--- src/rtl/mem_port_arbiter.sv ---
// Round-robin arbiter that serialises whole read/write transactions from two
// req/ack requesters onto a single AXI-lite-style memory port.
module mem_port_arbiter #(
    parameter int ADDR_WDTH = 4,
    parameter int DATA_WDTH = 32,
    parameter int RESP_WDTH = 1
) (
    input  logic                 clk,
    input  logic                 rst_n,
    input  logic                 req0,
    input  logic                 req1,
    input  logic                 we0,
    input  logic                 we1,
    input  logic [ADDR_WDTH-1:0] addr0,
    input  logic [ADDR_WDTH-1:0] addr1,
    input  logic [DATA_WDTH-1:0] wdata0,
    input  logic [DATA_WDTH-1:0] wdata1,
    output logic                 ack0,
    output logic                 ack1,
    output logic [DATA_WDTH-1:0] rdata,
    output logic [RESP_WDTH-1:0] resp,
    output logic                 owner,
    output logic                 busy,
    output logic                 ar_valid,
    input  logic                 ar_ready,
    output logic [ADDR_WDTH-1:0] ar_addr,
    input  logic                 r_valid,
    output logic                 r_ready,
    input  logic [DATA_WDTH-1:0] r_data,
    input  logic [RESP_WDTH-1:0] r_resp,
    output logic                 aw_valid,
    input  logic                 aw_ready,
    output logic [ADDR_WDTH-1:0] aw_addr,
    output logic                 w_valid,
    input  logic                 w_ready,
    output logic [DATA_WDTH-1:0] w_data,
    input  logic                 b_valid,
    output logic                 b_ready,
    input  logic [RESP_WDTH-1:0] b_resp
);

    typedef enum logic [2:0] {
        IDLE         = 3'd0,
        RD_ADDR      = 3'd1,
        RD_DATA      = 3'd2,
        WR_ADDR_DATA = 3'd3,
        WR_RESP      = 3'd4,
        COMPLETE     = 3'd5
    } state_t;

    state_t                 state;
    logic                   last_grant;
    logic                   aw_done;
    logic                   w_done;
    logic                   gnt;
    logic                   gnt_we;
    logic [ADDR_WDTH-1:0]   gnt_addr;
    logic [DATA_WDTH-1:0]   gnt_wdata;

    // On a tie the requester that did not win last time goes next.
    assign gnt       = (req0 && req1) ? ~last_grant : req1;
    assign gnt_we    = gnt ? we1 : we0;
    assign gnt_addr  = gnt ? addr1 : addr0;
    assign gnt_wdata = gnt ? wdata1 : wdata0;

    always_ff @(posedge clk or negedge rst_n) begin
        if (!rst_n) begin
            state      <= IDLE;
            last_grant <= 1'b1;
            aw_done    <= 1'b0;
            w_done     <= 1'b0;
            ack0       <= 1'b0;
            ack1       <= 1'b0;
            rdata      <= '0;
            resp       <= '0;
            owner      <= 1'b0;
            busy       <= 1'b0;
            ar_valid   <= 1'b0;
            ar_addr    <= '0;
            r_ready    <= 1'b0;
            aw_valid   <= 1'b0;
            aw_addr    <= '0;
            w_valid    <= 1'b0;
            w_data     <= '0;
            b_ready    <= 1'b0;
        end else begin
            ack0 <= 1'b0;
            ack1 <= 1'b0;
            case (state)
                IDLE: begin
                    if (req0 || req1) begin
                        owner      <= gnt;
                        last_grant <= gnt;
                        busy       <= 1'b1;
                        if (gnt_we) begin
                            state    <= WR_ADDR_DATA;
                            aw_valid <= 1'b1;
                            w_valid  <= 1'b1;
                            aw_addr  <= gnt_addr;
                            w_data   <= gnt_wdata;
                        end else begin
                            state    <= RD_ADDR;
                            ar_valid <= 1'b1;
                            ar_addr  <= gnt_addr;
                        end
                    end
                end
                RD_ADDR: begin
                    if (ar_ready) begin
                        ar_valid <= 1'b0;
                        r_ready  <= 1'b1;
                        state    <= RD_DATA;
                    end
                end
                RD_DATA: begin
                    if (r_valid) begin
                        r_ready <= 1'b0;
                        rdata   <= r_data;
                        resp    <= r_resp;
                        ack0    <= ~owner;
                        ack1    <= owner;
                        state   <= COMPLETE;
                    end
                end
                WR_ADDR_DATA: begin
                    // Address and data channels complete independently, in either order.
                    if (!aw_done && aw_ready) begin
                        aw_valid <= 1'b0;
                        aw_done  <= 1'b1;
                    end
                    if (!w_done && w_ready) begin
                        w_valid <= 1'b0;
                        w_done  <= 1'b1;
                    end
                    if ((aw_done || aw_ready) && (w_done || w_ready)) begin
                        aw_done <= 1'b0;
                        w_done  <= 1'b0;
                        b_ready <= 1'b1;
                        state   <= WR_RESP;
                    end
                end
                WR_RESP: begin
                    if (b_valid) begin
                        b_ready <= 1'b0;
                        resp    <= b_resp;
                        ack0    <= ~owner;
                        ack1    <= owner;
                        state   <= COMPLETE;
                    end
                end
                COMPLETE: begin
                    busy  <= 1'b0;
                    state <= IDLE;
                end
                default: begin
                    ar_valid <= 1'b0;
                    r_ready  <= 1'b0;
                    aw_valid <= 1'b0;
                    w_valid  <= 1'b0;
                    b_ready  <= 1'b0;
                    aw_done  <= 1'b0;
                    w_done   <= 1'b0;
                    busy     <= 1'b0;
                    state    <= IDLE;
                end
            endcase
        end
    end

endmodule

--- config.mk ---
export PLATFORM = asap7
export DESIGN_NAME = mem_port_arbiter
export DESIGN_NICKNAME = d
export VERILOG_FILES = /design/src/rtl/mem_port_arbiter.sv
export SDC_FILE = /design/constraint.sdc
export NUM_CORES = 1
export LEC_CHECK = 0
export BUFFER_PORTS_ARGS = -buffer_cell BUFx4_ASAP7_75t_R
export CAP_MARGIN = 20
export CELL_PAD_IN_SITES_DETAIL_PLACEMENT = 1
export CELL_PAD_IN_SITES_GLOBAL_PLACEMENT = 2
export CORE_MARGIN = 2
export CORE_UTILIZATION = 34
export CORNER = TC
export CTS_CLUSTER_DIAMETER = 8
export DETAILED_ROUTE_END_ITERATION = 12
export PLACE_DENSITY = 0.93
export SYNTH_ARGS = -nofsm -noshare
export SYNTH_HDL_FRONTEND = slang
export SYNTH_SLANG_ARGS = --single-unit
--- constraint.sdc ---
# times in ps, capacitances in fF
create_clock -name clk -period 563 [get_ports clk]
set_clock_uncertainty 20 [all_clocks]
set_input_delay 84.45 -clock clk [delete_from_list [all_inputs] [get_ports clk]]
set_output_delay 84.45 -clock clk [all_outputs]
set_load 0.5 [all_outputs]
==> impl_results.md <==
- Antenna Violating Nets Remaining: 0
- Pwr dens: 10500 mW/mm^2
- Pre-antenna DRT Iters: 4
- Routability cong.: 0.585
- Synthesis-stage register bit count: a little under 90
- Number of vias per cell: 6.15
- Synth-to-layout area growth: 37.0%
- Worst flop-to-flop path endpoint: aw_addr[3]
- Slew of the pin with the lowest slew margin: roughly 240 ps
- Synth Cell Area: just under 70 sq um
- Top cells by area, synth: DFFASRHQNx1 49%, NAND2x1 10%, AO21x1 6.0%
- Leakage: between 60 and 70 nW
- Total number of vias: between 5000 and 6000
- Setup CP Type: reg -> reg
- DIE AREA: between 300 and 400 sq um
- Pin count of the biggest net entering global routing: between 80 and 90
- Final slew viol count: 0
- Die width: between 15 and 20 microns
- Fin crit share: a little under three quarters
- Die height: 18.2 microns
- Vias in the first global route: 5450
- R2R depth: 4
- Slack of the critical path: about 160 ps
- Number of core rows: ~50
- CTS sink cnt: 88
- Setup TNS: 0 ps
- Post-CTS Hold Fix Bufs: 0
- Yosys warns: 1
- Syn Inst Count: 490
- Xor-xnor portion of the synthesized cell area: 0%
- Post-CTS Resized: 0
- Tot Pwr: 0.989 mW
- Minimum clock period: ~400 ps
- Commonest non-fill, non-tap cell in the layout: BUFx4
- Worst path cell trace: AND3x1, AND2x4, NAND2x2, OA21x2
- Global-route wire length before repair: about 3000 microns
- Final setup fails: 0
- CP max FO: 38
- Post-Route WL: approximately 2000 microns
- Max-slew headroom: roughly a quarter
- Initial Util: between 30% and 40%
- HP Start: r_data[14]
- Fmax: about 2.5 GHz
- Port Buffers: between 150 and 200
- Hold Path Class: in -> reg
- Detailed Route Iter0 Violations: between 100 and 150
- Final Hold Fails: 0
- Area of the multi-input gates: 27.4 sq um
- Synth area leader: DFFASRHQNx1
- Post-synth top area share: slightly below 50%
- Grt ovf: 0
- Worst-skew pair later-pin latency: 64 ps
- Htree depth: 3
- CTS tree: done
- Most frequent cells in the layout: 207 x BUFx4, 88 x DFFASRHQNx1, 88 x TIEHIx1
- Clock Path Buffers: 2
- Endpoint, Worst Hold: rdata[14]
- # IOs: about 200
- Critical Path Sink Type: register
- CP peak stage delay: 110 ps
- Crit path arrival time: 426 ps
- Max-Cap Viols: 0
- Critical path's slowest cell: DFFASRHQNx1
- WHS Path Cells: 2
- Syn_area_per_cell: roughly 0.14 sq um
- Drt wl/cell: ~2.3 microns
- Main combinational cell family by area after synthesis: simple AND/OR/NAND/NOR gates
- Postcts setup bufs: 0
- CP required: 590 ps
- Clk root buf: BUFx4
- Post-DP HPWL: 1600 microns
- CTS Buf Count: 9
- RSZ-0062 raised after global routing: no
- Diode count: 0
- Area of the core: a little under 200 sq um
- Worst R2R Start: state[1]
- Ratio of cells with drive above 1 in the final layout: approximately 33%
- Seq/Total Area, Yosys: around half
- Dpl ws: approximately 160 ps
- Adder-Cell Fraction of Synth Area: 0%
- Worst VDD drop: 0.00192 V
- Fillers: between 1000 and 1500
- Compound-Gate Fraction of Synth Area: 17.6%
- CP Launch Type: register
- Post-synth cell types: 31
- Nets: 876
- Status: finished clean
- Simple-gate share of the synthesized area: around 22%
- Sequential cell area: 33.4 sq um
- Reg2reg setup slack: 164 ps
- Worst-path clk slew: ~26 ps
- Tot GR Track Use: between 7 and 8%
- Number of remaining DRC errors: 0
registers in the layout (all words and copies together), names as in the netlist, 3 cells and up:
name and cells:
rdata 32, w_data 32, ar_addr 4, aw_addr 4
state 3
cells by family after synthesis:
family / after synthesis
AND/OR/NAND/NOR: 168
AO/OA/AOI/OAI: 114
flip-flops: 88
buffers and inverters: 119
other: 1
cells in the mapped netlist (all sizes together):
cell type	n
AO32	5
AND2	8
AND3	2
OR3	5
AO22	1
BUF	30
AOI21	35
OA21	11
AOI22	4
OAI21	5
OA22	1
NOR2	37
OAI22	1
AO211	1
DFFASRHQN	88
INV	89
OA211	2
AND4	34
NAND2	79
AO21	48
OR4	1
TIEHI	1
OR2	2
layout make-up:
cell class	count	area share, %
clock buffers	15	1.94
clock inverters	1	0.0776
inverters	89	4.19
multi-input cells	282	29.2
flip-flops and latches	88	35.5
well taps	102	3.17
tie cells	88	4.10
repair buffers	201	21.8
metal layers:
metal	GRT usage (%)	vias up	routed length, microns
M7	0	-	0
M3	14.9	338	964
M4	2.10	173	160
M1	-	2014	-
M2	12.8	2804	616
M6	0	0	0
M5	5.48	0	251
worst max-delay path: cells and delay by family, from the launching register on:
kind | cells | cell delay [ps]
DFF | 1 | 110
and+or+nand+nor | 3 | 184
AOI/OAI and AO/OA | 1 | 52
report_power, final:
part           switching, mW  internal (mW)
Sequential            0.0766          0.318
Clock                 0.0606         0.0596
Combinational          0.202          0.273
how the worst max path moves through the flow:
stage | end | startpoint | slack, ps
2_1_floorplan | w_data[10] | req0 | 291
5_1_grt | aw_addr[3] | state[1] | 150
6_report | aw_addr[3] | state[1] | 164
3_3_place_gp | aw_addr[3] | req1 | 167
3_5_place_dp | aw_addr[3] | req1 | 161
4_1_cts | aw_addr[3] | state[1] | 163
stage by stage:
stage	cell area (sq um)	hold WS [ps]	cells	util, %
CTS	94.0	20.9	866	48.4
finish	94.0	23.8	866	48.4
floorplan	72.4	36.1	577	-
global placement	92.1	38.1	850	47.4
global route	94.0	17.9	866	48.4
detailed placement	92.1	38.4	850	47.4
Note: power is estimated with default switching activity, not from simulation.
